### src/rtl/muldiv_if.sv
// Handshake and HI/LO bus between a requester and muldiv_unit.
// The requester drives operands and mthi/mtlo writes; the unit returns status and HI/LO.
interface muldiv_if #(
    parameter int WIDTH = 32
);
    logic             start;
    logic [1:0]       op;
    logic [WIDTH-1:0] a;
    logic [WIDTH-1:0] b;
    logic             hi_we;
    logic             lo_we;
    logic [WIDTH-1:0] wdata;
    logic             busy;
    logic             done;
    logic             dz;
    logic [WIDTH-1:0] hi;
    logic [WIDTH-1:0] lo;

    modport master (
        output start, op, a, b, hi_we, lo_we, wdata,
        input  busy, done, dz, hi, lo
    );

    modport slave (
        input  start, op, a, b, hi_we, lo_we, wdata,
        output busy, done, dz, hi, lo
    );
endinterface

### src/rtl/muldiv_unit.sv
// Iterative HI/LO multiply/divide unit: one shift-add or restoring
// shift-subtract step per cycle, sign fix-up and commit in FINAL.
module muldiv_unit #(
    parameter int WIDTH = 32
) (
    input logic      clk,
    input logic      reset,
    muldiv_if.slave  bus
);
    localparam int CW = $clog2(WIDTH + 1);

    typedef enum logic [1:0] {
        IDLE,
        CALC,
        FINAL
    } state_e;

    state_e           state_q, state_d;
    logic [CW-1:0]    cnt_q, cnt_d;
    logic [WIDTH-1:0] mcand_q, mcand_d;
    logic [WIDTH-1:0] rem_q, rem_d;
    logic [WIDTH-1:0] quo_q, quo_d;
    logic [WIDTH-1:0] araw_q, araw_d;
    logic             is_div_q, is_div_d;
    logic             neg_lo_q, neg_lo_d;
    logic             neg_hi_q, neg_hi_d;
    logic             divz_q, divz_d;
    logic [WIDTH-1:0] hi_q, hi_d;
    logic [WIDTH-1:0] lo_q, lo_d;
    logic             done_q, done_d;
    logic             dz_q, dz_d;

    logic             sgn;
    logic             a_neg;
    logic             b_neg;
    logic [WIDTH-1:0] a_mag;
    logic [WIDTH-1:0] b_mag;
    logic [WIDTH:0]   sum;
    logic [WIDTH:0]   shifted;
    logic [WIDTH:0]   diff;
    logic [2*WIDTH-1:0] prod;
    logic [2*WIDTH-1:0] prod_fix;

    // Operand magnitudes; only MULT/DIV (op[0]=0) are signed.
    always_comb begin
        sgn   = ~bus.op[0];
        a_neg = sgn & bus.a[WIDTH-1];
        b_neg = sgn & bus.b[WIDTH-1];
        a_mag = a_neg ? -bus.a : bus.a;
        b_mag = b_neg ? -bus.b : bus.b;
    end

    // Datapath for one iteration and for the final sign correction.
    always_comb begin
        sum      = {1'b0, rem_q} + {1'b0, (quo_q[0] ? mcand_q : '0)};
        shifted  = {rem_q, quo_q[WIDTH-1]};
        diff     = shifted - {1'b0, mcand_q};
        prod     = {rem_q, quo_q};
        prod_fix = neg_lo_q ? -prod : prod;
    end

    always_comb begin
        state_d  = state_q;
        cnt_d    = cnt_q;
        mcand_d  = mcand_q;
        rem_d    = rem_q;
        quo_d    = quo_q;
        araw_d   = araw_q;
        is_div_d = is_div_q;
        neg_lo_d = neg_lo_q;
        neg_hi_d = neg_hi_q;
        divz_d   = divz_q;
        hi_d     = hi_q;
        lo_d     = lo_q;
        done_d   = 1'b0;
        dz_d     = 1'b0;

        unique case (state_q)
            IDLE: begin
                if (bus.hi_we) hi_d = bus.wdata;
                if (bus.lo_we) lo_d = bus.wdata;
                if (bus.start) begin
                    state_d  = CALC;
                    cnt_d    = '0;
                    is_div_d = bus.op[1];
                    neg_lo_d = a_neg ^ b_neg;
                    neg_hi_d = a_neg;
                    divz_d   = bus.op[1] & (bus.b == '0);
                    araw_d   = bus.a;
                    rem_d    = '0;
                    if (bus.op[1]) begin
                        quo_d   = a_mag;
                        mcand_d = b_mag;
                    end else begin
                        quo_d   = b_mag;
                        mcand_d = a_mag;
                    end
                end
            end
            CALC: begin
                if (is_div_q) begin
                    // Restoring step: keep the trial difference if no borrow.
                    if (!diff[WIDTH]) begin
                        rem_d = diff[WIDTH-1:0];
                        quo_d = {quo_q[WIDTH-2:0], 1'b1};
                    end else begin
                        rem_d = shifted[WIDTH-1:0];
                        quo_d = {quo_q[WIDTH-2:0], 1'b0};
                    end
                end else begin
                    rem_d = sum[WIDTH:1];
                    quo_d = {sum[0], quo_q[WIDTH-1:1]};
                end
                cnt_d = cnt_q + CW'(1);
                if (cnt_q == CW'(WIDTH - 1)) state_d = FINAL;
            end
            FINAL: begin
                state_d = IDLE;
                done_d  = 1'b1;
                if (is_div_q) begin
                    if (divz_q) begin
                        lo_d = '1;
                        hi_d = araw_q;
                        dz_d = 1'b1;
                    end else begin
                        lo_d = neg_lo_q ? -quo_q : quo_q;
                        hi_d = neg_hi_q ? -rem_q : rem_q;
                    end
                end else begin
                    hi_d = prod_fix[2*WIDTH-1:WIDTH];
                    lo_d = prod_fix[WIDTH-1:0];
                end
            end
            default: state_d = IDLE;
        endcase
    end

    always_ff @(posedge clk or posedge reset) begin
        if (reset) begin
            state_q  <= IDLE;
            cnt_q    <= '0;
            mcand_q  <= '0;
            rem_q    <= '0;
            quo_q    <= '0;
            araw_q   <= '0;
            is_div_q <= 1'b0;
            neg_lo_q <= 1'b0;
            neg_hi_q <= 1'b0;
            divz_q   <= 1'b0;
            hi_q     <= '0;
            lo_q     <= '0;
            done_q   <= 1'b0;
            dz_q     <= 1'b0;
        end else begin
            state_q  <= state_d;
            cnt_q    <= cnt_d;
            mcand_q  <= mcand_d;
            rem_q    <= rem_d;
            quo_q    <= quo_d;
            araw_q   <= araw_d;
            is_div_q <= is_div_d;
            neg_lo_q <= neg_lo_d;
            neg_hi_q <= neg_hi_d;
            divz_q   <= divz_d;
            hi_q     <= hi_d;
            lo_q     <= lo_d;
            done_q   <= done_d;
            dz_q     <= dz_d;
        end
    end

    assign bus.busy = (state_q != IDLE);
    assign bus.done = done_q;
    assign bus.dz   = dz_q;
    assign bus.hi   = hi_q;
    assign bus.lo   = lo_q;
endmodule

### src/flat_wrapper.sv
// flat-port wrapper written by rule: the top's interface ports become plain ports
module muldiv_unit_flat 
#(
    parameter int WIDTH = 32
)
  (clk, reset, bus_start, bus_op, bus_a, bus_b, bus_hi_we, bus_lo_we, bus_wdata, bus_busy, bus_done, bus_dz, bus_hi, bus_lo);
  muldiv_if #(.WIDTH(WIDTH)) bus_i ();
  input logic clk;
  input logic reset;
  input wire logic [$bits(bus_i.start)-1:0] bus_start;
  input wire logic [$bits(bus_i.op)-1:0] bus_op;
  input wire logic [$bits(bus_i.a)-1:0] bus_a;
  input wire logic [$bits(bus_i.b)-1:0] bus_b;
  input wire logic [$bits(bus_i.hi_we)-1:0] bus_hi_we;
  input wire logic [$bits(bus_i.lo_we)-1:0] bus_lo_we;
  input wire logic [$bits(bus_i.wdata)-1:0] bus_wdata;
  output wire logic [$bits(bus_i.busy)-1:0] bus_busy;
  output wire logic [$bits(bus_i.done)-1:0] bus_done;
  output wire logic [$bits(bus_i.dz)-1:0] bus_dz;
  output wire logic [$bits(bus_i.hi)-1:0] bus_hi;
  output wire logic [$bits(bus_i.lo)-1:0] bus_lo;
  assign bus_i.start = bus_start;
  assign bus_i.op = bus_op;
  assign bus_i.a = bus_a;
  assign bus_i.b = bus_b;
  assign bus_i.hi_we = bus_hi_we;
  assign bus_i.lo_we = bus_lo_we;
  assign bus_i.wdata = bus_wdata;
  assign bus_busy = bus_i.busy;
  assign bus_done = bus_i.done;
  assign bus_dz = bus_i.dz;
  assign bus_hi = bus_i.hi;
  assign bus_lo = bus_i.lo;
  muldiv_unit #(.WIDTH(WIDTH)) u_core (.clk(clk), .reset(reset), .bus(bus_i));
endmodule
### config.mk
export PLATFORM = ihp-sg13g2
export DESIGN_NAME = muldiv_unit_flat
export DESIGN_NICKNAME = d
export VERILOG_FILES = /design/src/rtl/muldiv_if.sv /design/src/rtl/muldiv_unit.sv /design/src/flat_wrapper.sv
export SDC_FILE = /design/constraint.sdc
export NUM_CORES = 1
export LEC_CHECK = 0
export ABC_CLOCK_PERIOD_IN_PS = 6910
export BUFFER_PORTS_ARGS = -buffer_cell sg13g2_buf_2
export CAP_MARGIN = 10
export CORE_MARGIN = 20
export CORE_UTILIZATION = 35
export DETAILED_ROUTE_END_ITERATION = 10
export GPL_ROUTABILITY_DRIVEN = 1
export GPL_TIMING_DRIVEN = 0
export PLACE_DENSITY_LB_ADDON = 0.15
export SLEW_MARGIN = 5
export SYNTH_ARGS = -nofsm -noshare
export SYNTH_HDL_FRONTEND = slang
export SYNTH_SLANG_ARGS = --single-unit
### constraint.sdc
create_clock -name clk -period 6.91 [get_ports clk]
set_clock_uncertainty 0.2 [all_clocks]
set_input_delay 1.382 -clock clk [delete_from_list [all_inputs] [get_ports clk]]
set_output_delay 1.382 -clock clk [all_outputs]
set_load 0.02 [all_outputs]
**Word-level counts from Yosys, hierarchy flattened**

Cells that the tools add are included.

- Flip-flop bits (word level): 206

- Add/subtract/negate cells: 8
- Eq/ne operators: 7
- Multiplexer cells: 33
- Bitwise gates (word level): 5
- Reductions and logical operators: 10

Operators with widths:

| cell | number |
|---|---|
| two-way mux 32 bit | 18 |
| one-hot mux 32 bit (2 select lines) | 4 |
| negator 32 bit | 4 |
| two-way mux 64 bit | 1 |
| negator 64 bit | 1 |
| adder 32 x 32 -> 33 bit | 1 |
| subtractor 33 x 32 -> 33 bit | 1 |
| zero test 32 bit | 1 |
| one-hot mux 6 bit (2 select lines) | 1 |
| AND reduction 2 bit | 5 |
| adder 6 x 1 -> 6 bit (second input constant) | 1 |
| == test 6 x 5 -> 1 bit (second input constant) | 1 |
| two-way mux 6 bit | 1 |
| != test 2 bit (second input constant) | 3 |
| nonzero test 2 bit | 3 |
| two-way mux 1 bit | 5 |
| two-way mux 2 bit | 2 |
| one-hot mux 2 bit (2 select lines) | 1 |
| AND 1 bit | 3 |
| == test 2 x 1 -> 1 bit (second input constant) | 1 |
| == test 2 bit (second input constant) | 1 |
| zero test 2 bit | 1 |
| != test 2 x 1 -> 1 bit (second input constant) | 1 |
| NOT 1 bit | 1 |
| bitwise XOR 1 bit | 1 |

**Logic depth before layout (Yosys ltp)**

Gate-level depths: netlist (run 1).

- Depth in word-level cells: 6
- Mapped depth: 21
- Depth with buffers taken out: 13

**Worst setup path before layout (run 1)**

OpenSTA, ideal clock, no wires.

- Path type: in2reg
- From: input port bus_a[1]
- To: register u_core.quo_q[30]
- Setup time: 126 ps
- Arrival time: 3,256 ps
- Path slack: 3,327 ps
- Stages: 17
- Path buffers: 4
- Cells stage by stage: buf_4 -> nor4_2 -> nand4_1 -> nor4_2 -> nand4_1 -> or2_1 -> buf_2 -> or4_1 -> buf_2 -> or3_1 -> buf_4 -> nor3_2 -> nand2b_2 -> nand2_1 -> xor2_1 -> mux2_1 -> o21ai_1

- Longest elaborated chain between the ends: 5

RTL lines:

| item | line | RTL |
|---|---|---|
| from (decl) | flat_wrapper.sv:12 | `input wire logic [$bits(bus_i.a)-1:0] bus_a;` |
| negator 32 bit | muldiv_unit.sv:49 | `a_mag = a_neg ? -bus.a : bus.a;` |
| two-way mux 32 bit | muldiv_unit.sv:49 |  |
| two-way mux 32 bit | muldiv_unit.sv:91 | `if (bus.op[1]) begin` |
| two-way mux 32 bit | muldiv_unit.sv:82 | `if (bus.start) begin` |
| one-hot mux 32 bit (2 select lines) | muldiv_unit.sv:78 | `unique case (state_q)` |
| to (signal assigned) | muldiv_unit.sv:159 | `quo_q <= quo_d;` |
| to (decl) | muldiv_unit.sv:22 | `logic [WIDTH-1:0] quo_q, quo_d;` |

Every way passes these cells. The select of a mux whose other input is x is not followed.
A chain may end at the register's enable or synchronous reset.

**Final worst setup path (run 1)**

- From: register u_core.quo_q[0]
- To: register u_core.lo_q[1] (netlist: u_core.bus.lo[1])

- Longest elaborated chain between the ends: 5

RTL lines:

| item | line | RTL |
|---|---|---|
| negator 32 bit | muldiv_unit.sv:126 | `lo_d = neg_lo_q ? -quo_q : quo_q;` |
| two-way mux 32 bit | muldiv_unit.sv:126 |  |
| two-way mux 32 bit | muldiv_unit.sv:121 | `if (divz_q) begin` |
| two-way mux 32 bit (*) | muldiv_unit.sv:120 | `if (is_div_q) begin` |
| one-hot mux 32 bit (2 select lines) (*) | muldiv_unit.sv:78 |  |
| to (signal assigned) | muldiv_unit.sv:166 | `lo_q <= lo_d;` |
| to (decl) | muldiv_unit.sv:29 | `logic [WIDTH-1:0] lo_q, lo_d;` |

Every way passes the cells marked *; elsewhere a longest branch is shown, timed or not.

==> flow_metrics.tcl, run 1 <==
set metrics [dict create \
    path_cells "buf_8 -> buf_1 -> buf_1 -> buf_2 -> buf_1 -> buf_2 -> buf_1 -> buf_1 -> buf_1 -> buf_1 -> buf_1 -> buf_1 -> buf_1 -> buf_1 -> buf_1 -> nand2_1 -> xnor2_1 -> a221oi_1 -> a21o_1" \
    intPower_uw 4880 \
    syn_inst 2574 \
    holdBufCountCts 0 \
    r2r_slack_ns 2.40 \
    fin_tns_setup_ns 0 \
    drt_iter0_drc 1727 \
    grt_overflow 0 \
    ant_nets 0 \
    cp_top_family "buffers and inverters" \
    diodes 0 \
    hold_class "reg -> reg" \
    drive_above_1_share_pct 8.38 \
    synth_nets 2677 \
    swShare_pct 43.0 \
    dieArea_sq_um 120000 \
    cp-startpoint "u_core.quo_q[0]" \
    max_freq_mhz 222 \
    place_area_sq_um 35600 \
    worstSetupPathDepth 19 \
    status "finished, final reports clean" \
    finalWeightedCongestion 0.558 \
    power.static_leakage_uw 3.60 \
    post-dp-hpwl_um 103000 \
    vias 20500 \
    post-route-period-util_pct 65.3 \
    rsz0062_at_grt "no" \
    grt_pass1_wl_um 169000 \
    htreeDepth 2 \
    tightest_slew_ns 0.639 \
    holdPathStages 1 \
    arrival_ns 4.46 \
    p_clk_share_pct 12.8 \
    port_buffers 149 \
    cpMostUsedCell "buf_1" \
    root_buffer "buf_16" \
    taps 0 \
    cts-buffers-inserted 31 \
    syn_area_per_cell_sq_um 12.7 \
    synth_area_leaders "dfrbpq_1 (31%), o21ai_1 (9.7%), nand2_1 (7.1%)" \
    end_kind "register" \
    wirelength_um 121000 \
    wl_per_cell_um 40.9 \
    path_clk_slew_ns 0.03 \
    start_util_pct 35.5 \
    post_cts_resized 0 \
    r2r_cells 19 \
    yosysMostFrequentCell "o21ai_1" \
    tritoncts "done" \
    slowest_delay_ns 0.32 \
    final_area_sq_um 37100 \
    crit_required_ns 6.86 \
    yosysUniqueCellTypes 37 \
    core.rowCount 80 \
    yosys.area.top_type_share_pct 30.8 \
    cts.path.max_buffers 3 \
    layout_min_cycle_time_ns 4.51 \
    dr.pass1.iters 5 \
    setup_viol 0 \
    cts_sinks 206 \
    core_sq_um 92500 \
    ios 170 \
    path_max_fanout 8 \
    die_w_um 346 \
    area_growth_pct 13.2 \
    worst_path_max_delay_cell "buf_1" \
    clkLatencyLatePin_ns 0.27 \
    path_class "reg -> reg" \
    postCtsSetupBuffers 0 \
    synth_area_sq_um 32800 \
    crit_buf_inv 15 \
    synth_warnings 1 \
    final_cells 2961 \
    finalHoldViolCount 0 \
    ys_seq_elements 206 \
    power_frac_seq_pct 30.3 \
    fp.dieH_um 346 \
    worst_r2r_startpoint "u_core.quo_q[0]" \
    slew_headroom_pct 74.5 \
    p_comb_share_pct 56.9 \
    finish.utilization_pct 40.2 \
    synth_common_cells "o21ai_1 (349), nand2_1 (321), buf_1 (277)" \
    r2r-end "u_core.bus.lo[1]" \
    power.density_nw_per_um2 231 \
    nets 3063 \
    maxSlewViolCount 0 \
    maxCapViolCount 0 \
    grt_max_degree 9 \
    cp-endpoint "u_core.bus.lo[1]" \
    startpoint_type "register" \
    viasPerCell 6.93 \
    drc 0 \
    dp_cells 2927 \
    synth_top_area_cell "dfrbpq_1" \
    drv_fanout 0 \
    synth.yosys.seq_area_share_pct 30.8 \
    ir_worst_vdd_uv 7920 \
    synth_top_flop_cell "dfrbpq_1" \
    power_switching_uw 3690 \
    grt_antenna_before_repair 1 \
    holdWs_ns 0.0811 \
    grt_pass1_vias 19800 \
    grtUsageTotal_pct 12.8 \
]
-- power by group through the flow --
| stage | logic, uW | clock network (uW) | registers [uW] |
|---|---|---|---|
| floorplan | 3040 | 0 | 2650 |
| global placement | 4500 | 0 | 2640 |
| detailed placement | 4760 | 0 | 2610 |
| CTS | 4790 | 1090 | 2600 |
| global route | 5290 | 1140 | 2630 |
| finish | 4880 | 1100 | 2600 |
-- cells by family (layout without fill, tap and decap cells) --
| family | after synthesis | count (layout) | share of synthesized area [%] |
|---|---|---|---|
| AND/OR/NAND/NOR | 905 | 905 | 23.3 |
| buffers and inverters | 442 | 829 | 9.76 |
| AO/OA/AOI/OAI | 725 | 725 | 22.3 |
| flip-flops | 206 | 206 | 30.8 |
| XOR/XNOR | 226 | 226 | 10.0 |
| multiplexers | 70 | 70 | 3.87 |
-- how the worst min path moves through the flow --
| stage | startpoint | end | slack [ns] |
|---|---|---|---|
| floorplan | u_core.cnt_q[5] | u_core.state_q[1] | 0.05 |
| global placement | u_core.cnt_q[5] | u_core.state_q[1] | 0.06 |
| detailed placement | u_core.cnt_q[5] | u_core.state_q[1] | 0.08 |
| CTS | u_core.cnt_q[5] | u_core.state_q[1] | 0.09 |
| global route | u_core.cnt_q[5] | u_core.state_q[1] | 0.09 |
| finish | u_core.cnt_q[5] | u_core.state_q[1] | 0.08 |
-- final cells by class --
cell class	instances	area, sq um
Buffer	327	2570
Clock buffer	33	1500
Clock inverter	1	7.26
Fill cell	6059	55300
Inverter	115	628
Multi-Input combinational cell	1926	19500
Sequential cell	206	10100
Timing Repair Buffer	353	2830
-- registers in the layout, summed over array words and instances, names as in the netlist --
register and flops:
u_core.araw_q 32, u_core.bus.done 1, u_core.bus.dz 1, u_core.bus.hi 32
u_core.bus.lo 32, u_core.cnt_q 6, u_core.divz_q 1, u_core.is_div_q 1
u_core.mcand_q 32, u_core.neg_hi_q 1, u_core.neg_lo_q 1, u_core.quo_q 32
u_core.rem_q 32, u_core.state_q 2
-- layer usage --
metal	vias up	wire length (um)	track usage [%]
Metal5	-	713	0.110
Metal4	62	7970	0.723
Metal3	1000	58800	22.3
Metal2	9816	53700	28.6
Metal1	9628	-	-
-- cell usage in the layout, fill, tap and decap left out, types with 2 or more instances in the layout --
cell / instances
nand2b_2: 3
nand2_1: 321
o21ai_1: 349
buf_1: 481
and2_1: 45
or2_1: 24
a21oi_1: 174
nand4_1: 24
a22oi_1: 66
nor2b_1: 46
mux2_1: 70
or3_1: 9
inv_2: 2
and3_1: 9
inv_1: 114
or4_1: 7
nor3_2: 2
xor2_1: 88
nand2b_1: 60
buf_16: 33
dfrbpq_1: 206
nor3_1: 49
nand3b_1: 11
a21o_1: 62
nand3_1: 48
buf_4: 15
nor4_1: 26
and4_1: 7
buf_8: 2
buf_2: 182
xnor2_1: 138
nor2_1: 206
a221oi_1: 73
nor4_2: 5
-- worst reg2reg max path, stage delays in order, from the launching register on --
cell	delay (ns)
dfrbpq_1	0.18
buf_8	0.09
buf_1	0.14
buf_1	0.26
buf_2	0.17
buf_1	0.27
buf_2	0.17
buf_1	0.24
buf_1	0.16
buf_1	0.28
buf_1	0.19
buf_1	0.29
buf_1	0.21
buf_1	0.26
buf_1	0.21
buf_1	0.32
nand2_1	0.13
xnor2_1	0.25
a221oi_1	0.23
a21o_1	0.11
-- per-stage QoR --
stage / setup WS (ns) / power, uW
floorplan: 1.63 / 5700
global placement: -0.282 / 7150
detailed placement: 2.52 / 7380
CTS: 2.49 / 8480
global route: 2.20 / 9070
finish: 2.40 / 8570
No activity file was read; power rests on OpenSTA's default activity.
==> run 2, diff against run 1 <==
--- a/config.mk
+++ b/config.mk
@@ -5,7 +5,7 @@
 export SDC_FILE = /design/constraint.sdc
 export NUM_CORES = 1
 export LEC_CHECK = 0
-export ABC_CLOCK_PERIOD_IN_PS = 6910
+export ABC_CLOCK_PERIOD_IN_PS = 3930
 export BUFFER_PORTS_ARGS = -buffer_cell sg13g2_buf_2
 export CAP_MARGIN = 10
 export CORE_MARGIN = 20
==> constraint.sdc (replaced) <==
create_clock -name clk -period 3.93 [get_ports clk]
set_clock_uncertainty 0.2 [all_clocks]
set_input_delay 0.786 -clock clk [delete_from_list [all_inputs] [get_ports clk]]
set_output_delay 0.786 -clock clk [all_outputs]
set_load 0.02 [all_outputs]
==> run 2 against run 1 <==
Total power increased by 76%; register-to-register slack got worse by 2.1 ns; first-iteration DRC count decreased by 14%; core utilization about the same; critical endpoint unchanged; non-clock buffer count unchanged; die area unchanged; largest cell class unchanged.
==> flow_metrics.tcl, run 2 (synthesis gave the netlist of run 1 again) <==
set metrics [dict create \
    ant_nets 0 \
    post-place-ws_ns -0.461 \
    post-route-period-util_pct 93.1 \
    viasPerCell 6.95 \
    maxSlewViolCount 0 \
    clkLatencyLatePin_ns 0.27 \
    drc 0 \
    drv_fanout 0 \
    wirelength_um 121000 \
    holdPathStages 1 \
    status "finished, final reports clean" \
    path_class "reg -> reg" \
    setup_viol 0 \
    mostFrequentLayoutCells "buf_1 (474), o21ai_1 (349), nand2_1 (321)" \
    drive_above_1_share_pct 8.65 \
    crit_required_ns 3.87 \
    core_sq_um 92500 \
    htreeDepth 2 \
    dieArea_sq_um 120000 \
    multi_input_area_sq_um 19500 \
    slew_headroom_pct 76.0 \
    grt_max_degree 9 \
    cts.path.max_buffers 3 \
    cts-buffers-inserted 31 \
    grtUsageTotal_pct 12.9 \
    finalHoldViolCount 0 \
    rsz0062_at_grt "no" \
    ff_latch_area_sq_um 10100 \
    tritoncts "done" \
    ir_worst_vdd_uv 8570 \
    grt_pass1_vias 20000 \
    dp_cells 2927 \
    drt_iter0_drc 1491 \
    layout_commonest_cell "buf_1" \
    path_clk_slew_ns 0.03 \
    final_cells 2961 \
    vias 20600 \
    ios 170 \
    grt_antenna_before_repair 1 \
    power.density_nw_per_um2 406 \
    power.static_leakage_uw 3.60 \
    wl_per_cell_um 41.0 \
    dr.pass1.iters 7 \
    end_kind "register" \
    area_growth_pct 13.3 \
    post-dp-hpwl_um 103000 \
    start_util_pct 35.5 \
    root_buffer "buf_16" \
    core.rowCount 80 \
    port_buffers 149 \
    startpoint_type "register" \
    path_max_fanout 8 \
    grt_overflow 0 \
    diodes 0 \
    setup_ws_ns 0.272 \
    nets 3063 \
    finalWeightedCongestion 0.563 \
    grt_pass1_wl_um 171000 \
    finish.utilization_pct 40.2 \
    layout_min_cycle_time_ns 3.66 \
    maxCapViolCount 0 \
    taps 0 \
    n_fill_cell 6073 \
    cts_sinks 206 \
    die_w_um 346 \
    r2r_cells 19 \
    max_freq_mhz 273 \
    arrival_ns 3.60 \
    hold_class "reg -> reg" \
    fp.dieH_um 346 \
    tightest_slew_ns 0.602 \
]
-- run 2: cell types whose count changed in the layout (fill, tap and decap cells not counted) --
cell	previous run	this run
buf_1	481	474
buf_2	182	189
inv_1	114	113
inv_2	2	3
-- run 2: worst max-delay path: stages, from the launching register on --
cell and delay [ns]:
dfrbpq_1 0.19, buf_8 0.09, buf_1 0.13, buf_2 0.19, buf_2 0.15, buf_2 0.18
buf_2 0.14, buf_2 0.17, buf_1 0.14, buf_2 0.18, buf_1 0.16, buf_2 0.21
buf_1 0.18, buf_2 0.19, buf_1 0.17, buf_2 0.23, nand2_1 0.10, xnor2_1 0.20
a221oi_1 0.20, a21o_1 0.11
-- run 2: final timing paths --
kind / slack, ns / end / start
setup reg to reg: 0.27 / u_core.bus.lo[1] / u_core.quo_q[0]
min in group asynchronous: 0.96 / u_core.rem_q[8] / reset
max in group asynchronous: 1.46 / u_core.mcand_q[22] / reset
hold / removal: 0.08 / u_core.state_q[1] / u_core.cnt_q[5]
setup / recovery: 0.27 / u_core.bus.lo[1] / u_core.quo_q[0]
hold reg to reg: 0.08 / u_core.state_q[1] / u_core.cnt_q[5]
-- run 2: per-layer routing --
metal	global-route usage, %	vias up	share of wire [%]	routed length (um)
Metal1	-	9617	-	-
Metal3	22.7	1031	49	59300
Metal5	0.00282	-	0.27	330
Metal2	28.4	9891	43	52800
Metal4	0.845	46	7.4	8930
-- run 2: where the power goes --
part / internal (uW) / total, uW / switching [uW]
registers: 4270 / 4570 / 306
logic: 3100 / 8560 / 5460
clock network: 1220 / 1940 / 717
total: 8590 / 15100 / 6480
-- run 2: through the flow --
| stage | hold slack (ns) | TNS (ns) | total power [uW] | cell area (sq um) |
|---|---|---|---|---|
| final | 0.0790 | 0 | 15100 | 37100 |
| after global routing | 0.0881 | 0 | 15900 | 37100 |
| after CTS | 0.0806 | 0 | 14900 | 37100 |
| after detailed placement | 0.0724 | -1.60 | 13000 | 35600 |
| after global placement | 0.0644 | -1.77 | 12500 | 34200 |
| after floorplan | 0.0518 | 0 | 9990 | 32800 |
-- run 2: repair_timing --
| action | in CTS | in global routing |
|---|---|---|
| setup endpoints to repair | 7 | 2 |
| hold buffers | 0 | 0 |
| resized for setup | 5 | 2 |
| gates cloned | 0 | 0 |
| setup buffers | 0 | 0 |
-- run 2: cell type report --
class,count,share of cell area (%)
multi-input cells,1926,52.5
flip-flops and latches,206,27.2
repair buffers,353,7.66
plain buffers,327,6.93
clock buffers,33,4.03
inverters,115,1.69
clock inverters,1,0.0195
==> run 3, diff against run 2 <==
--- a/config.mk
+++ b/config.mk
@@ -14,6 +14,7 @@
 export GPL_ROUTABILITY_DRIVEN = 1
 export GPL_TIMING_DRIVEN = 0
 export PLACE_DENSITY_LB_ADDON = 0.15
+export SETUP_SLACK_MARGIN = 0.3
 export SLEW_MARGIN = 5
 export SYNTH_ARGS = -nofsm -noshare
 export SYNTH_HDL_FRONTEND = slang
==> run 3 against run 2 <==
Sequential share of layout area hardly changed; critical path type unchanged; sequential power about the same; via count is 0.18% lower; design area rose by 0.12%; largest power group unchanged; combinational power hardly changed; global-route usage about the same; setup slack gained 0.23 ns.
==> flow_metrics.tcl, run 3 (synthesis gave the netlist of run 1 again) <==
set metrics [dict create \
    taps 0 \
    htreeDepth 2 \
    p_comb_share_pct 56.9 \
    min_to "u_core.state_q[1]" \
    place_area_sq_um 35600 \
    root_buffer "buf_16" \
    status "finished, final reports clean" \
    diodes 0 \
    dieArea_sq_um 120000 \
    grt_pass1_vias 20000 \
    dp_cells 2927 \
    grt_pass1_wl_um 171000 \
    slew_headroom_pct 75.2 \
    wirelength_um 122000 \
    crit_buf_inv 15 \
    maxSlewViolCount 0 \
    swShare_pct 43.0 \
    post-dp-hpwl_um 103000 \
    n_fill_cell 6075 \
    cts.path.max_buffers 3 \
    port_buffers 149 \
    hold_class "reg -> reg" \
    slowest_delay_ns 0.20 \
    tightest_slew_ns 0.621 \
    crit_required_ns 3.87 \
    ios 170 \
    path_cells "buf_8 -> buf_1 -> buf_4 -> buf_2 -> buf_2 -> buf_2 -> buf_2 -> buf_1 -> buf_4 -> buf_1 -> buf_4 -> buf_1 -> buf_4 -> buf_1 -> buf_4 -> nand2_1 -> xnor2_1 -> a221oi_1 -> a21o_1" \
    finish.utilization_pct 40.2 \
    cp_top_family "buffers and inverters" \
    worst_path_max_delay_cell "xnor2_1" \
    arrival_ns 3.37 \
    die_w_um 346 \
    grt_antenna_before_repair 1 \
    cts-buffers-inserted 31 \
    multi_input_area_sq_um 19500 \
    cp-startpoint "u_core.quo_q[0]" \
    mostFrequentLayoutCells "buf_1 (475), o21ai_1 (349), nand2_1 (321)" \
    post-route-period-util_pct 87.2 \
    cts_sinks 206 \
    holdBufCountCts 0 \
    power_uw 15100 \
    viasPerCell 6.93 \
    drc 0 \
    grt_max_degree 9 \
    r2r_cells 19 \
    setup_viol 0 \
    core_sq_um 92500 \
    grtUsageTotal_pct 12.9 \
    r2r-end "u_core.bus.lo[1]" \
    clkLatencyLatePin_ns 0.27 \
    finalHoldViolCount 0 \
    power.density_nw_per_um2 406 \
    power_frac_seq_pct 30.3 \
    holdPathStages 1 \
    final_cells 2963 \
    worst_r2r_startpoint "u_core.quo_q[0]" \
    finalWeightedCongestion 0.563 \
    path_clk_slew_ns 0.03 \
    startpoint_type "register" \
    layout_commonest_cell "buf_1" \
    power.static_leakage_uw 3.60 \
    drv_fanout 0 \
    nets 3065 \
    tritoncts "done" \
    intPower_uw 8600 \
    rsz0062_at_grt "yes" \
    grt_overflow 0 \
    ff_latch_area_sq_um 10100 \
    vias 20500 \
    maxCapViolCount 0 \
    final_area_sq_um 37200 \
    wl_per_cell_um 41.0 \
    power_switching_uw 6500 \
    drive_above_1_share_pct 8.67 \
    layout_min_cycle_time_ns 3.43 \
    p_clk_share_pct 12.9 \
    max_freq_mhz 292 \
    path_class "reg -> reg" \
    start_util_pct 35.5 \
    ant_nets 0 \
    r2r_slack_ns 0.50 \
    end_kind "register" \
    min_from "u_core.cnt_q[5]" \
    fp.dieH_um 346 \
    area_growth_pct 13.4 \
    path_max_fanout 8 \
    fin_tns_setup_ns 0 \
    drt_iter0_drc 1475 \
    ir_worst_vdd_uv 8590 \
    dr.pass1.iters 5 \
    core.rowCount 80 \
]
==> run 3: changes by cell type in the layout (fill, tap and decap cells not counted) <==
cell	delta
buf_4	+5
buf_2	-4
buf_1	+1
==> run 3: worst max-delay path by stage <==
stage | endpoint | depth (start not counted)
floorplan | u_core.quo_q[30] | 17
finish | u_core.bus.lo[1] | 19
global route | u_core.bus.lo[1] | 19
detailed placement | u_core.bus.lo[1] | 19
CTS | u_core.bus.lo[1] | 19
global placement | u_core.rem_q[21] | 2
==> run 3: area by class of cell <==
type                    count  area share, %
flip-flops and latches    206           27.1
repair buffers            355           7.77
clock inverters             1         0.0195
multi-input cells        1926           52.4
clock buffers              33           4.02
plain buffers             327           6.92
inverters                 115           1.69
==> run 3: repair_timing <==
action                                  CTS  global route
cloned                                    0             0
pin swaps                                 0             2
gates resized for setup                   8             4
setup buffers                             0             2
endpoints found under the setup margin   21             9
==> run 3: worst reg2reg max path, stage delays in order, from the launching register on <==
cell and delay, ns:
dfrbpq_1 0.18, buf_8 0.09, buf_1 0.15, buf_4 0.17
buf_2 0.13, buf_2 0.17, buf_2 0.13, buf_2 0.17
buf_1 0.14, buf_4 0.16, buf_1 0.14, buf_4 0.18
buf_1 0.16, buf_4 0.18, buf_1 0.15, buf_4 0.19
nand2_1 0.09, xnor2_1 0.20, a221oi_1 0.20, a21o_1 0.11
==> run 3: per-layer routing <==
layer / vias up / GRT usage, % / routed length, um
Metal4: 49 / 0.842 / 8240
Metal2: 9874 / 28.4 / 53700
Metal5: - / 0.00282 / 286
Metal1: 9619 / - / -
Metal3: 1005 / 22.7 / 59300
==> run 3: stage by stage <==
stage	setup WS (ns)	hold WS, ns
after floorplan	0.943	0.0518
after global placement	-0.0624	0.0644
after detailed placement	-0.461	0.0724
after CTS	0.336	0.0806
after global routing	0.249	0.0881
final	0.502	0.0783
==> run 3: power by group through the flow <==
stage	registers, uW	logic (uW)	clock network (uW)
4_1_cts	4580	8420	1930
3_3_place_gp	4610	7910	0
2_1_floorplan	4640	5350	0
6_report	4580	8590	1940
5_1_grt	4640	9300	2010
3_5_place_dp	4600	8370	0
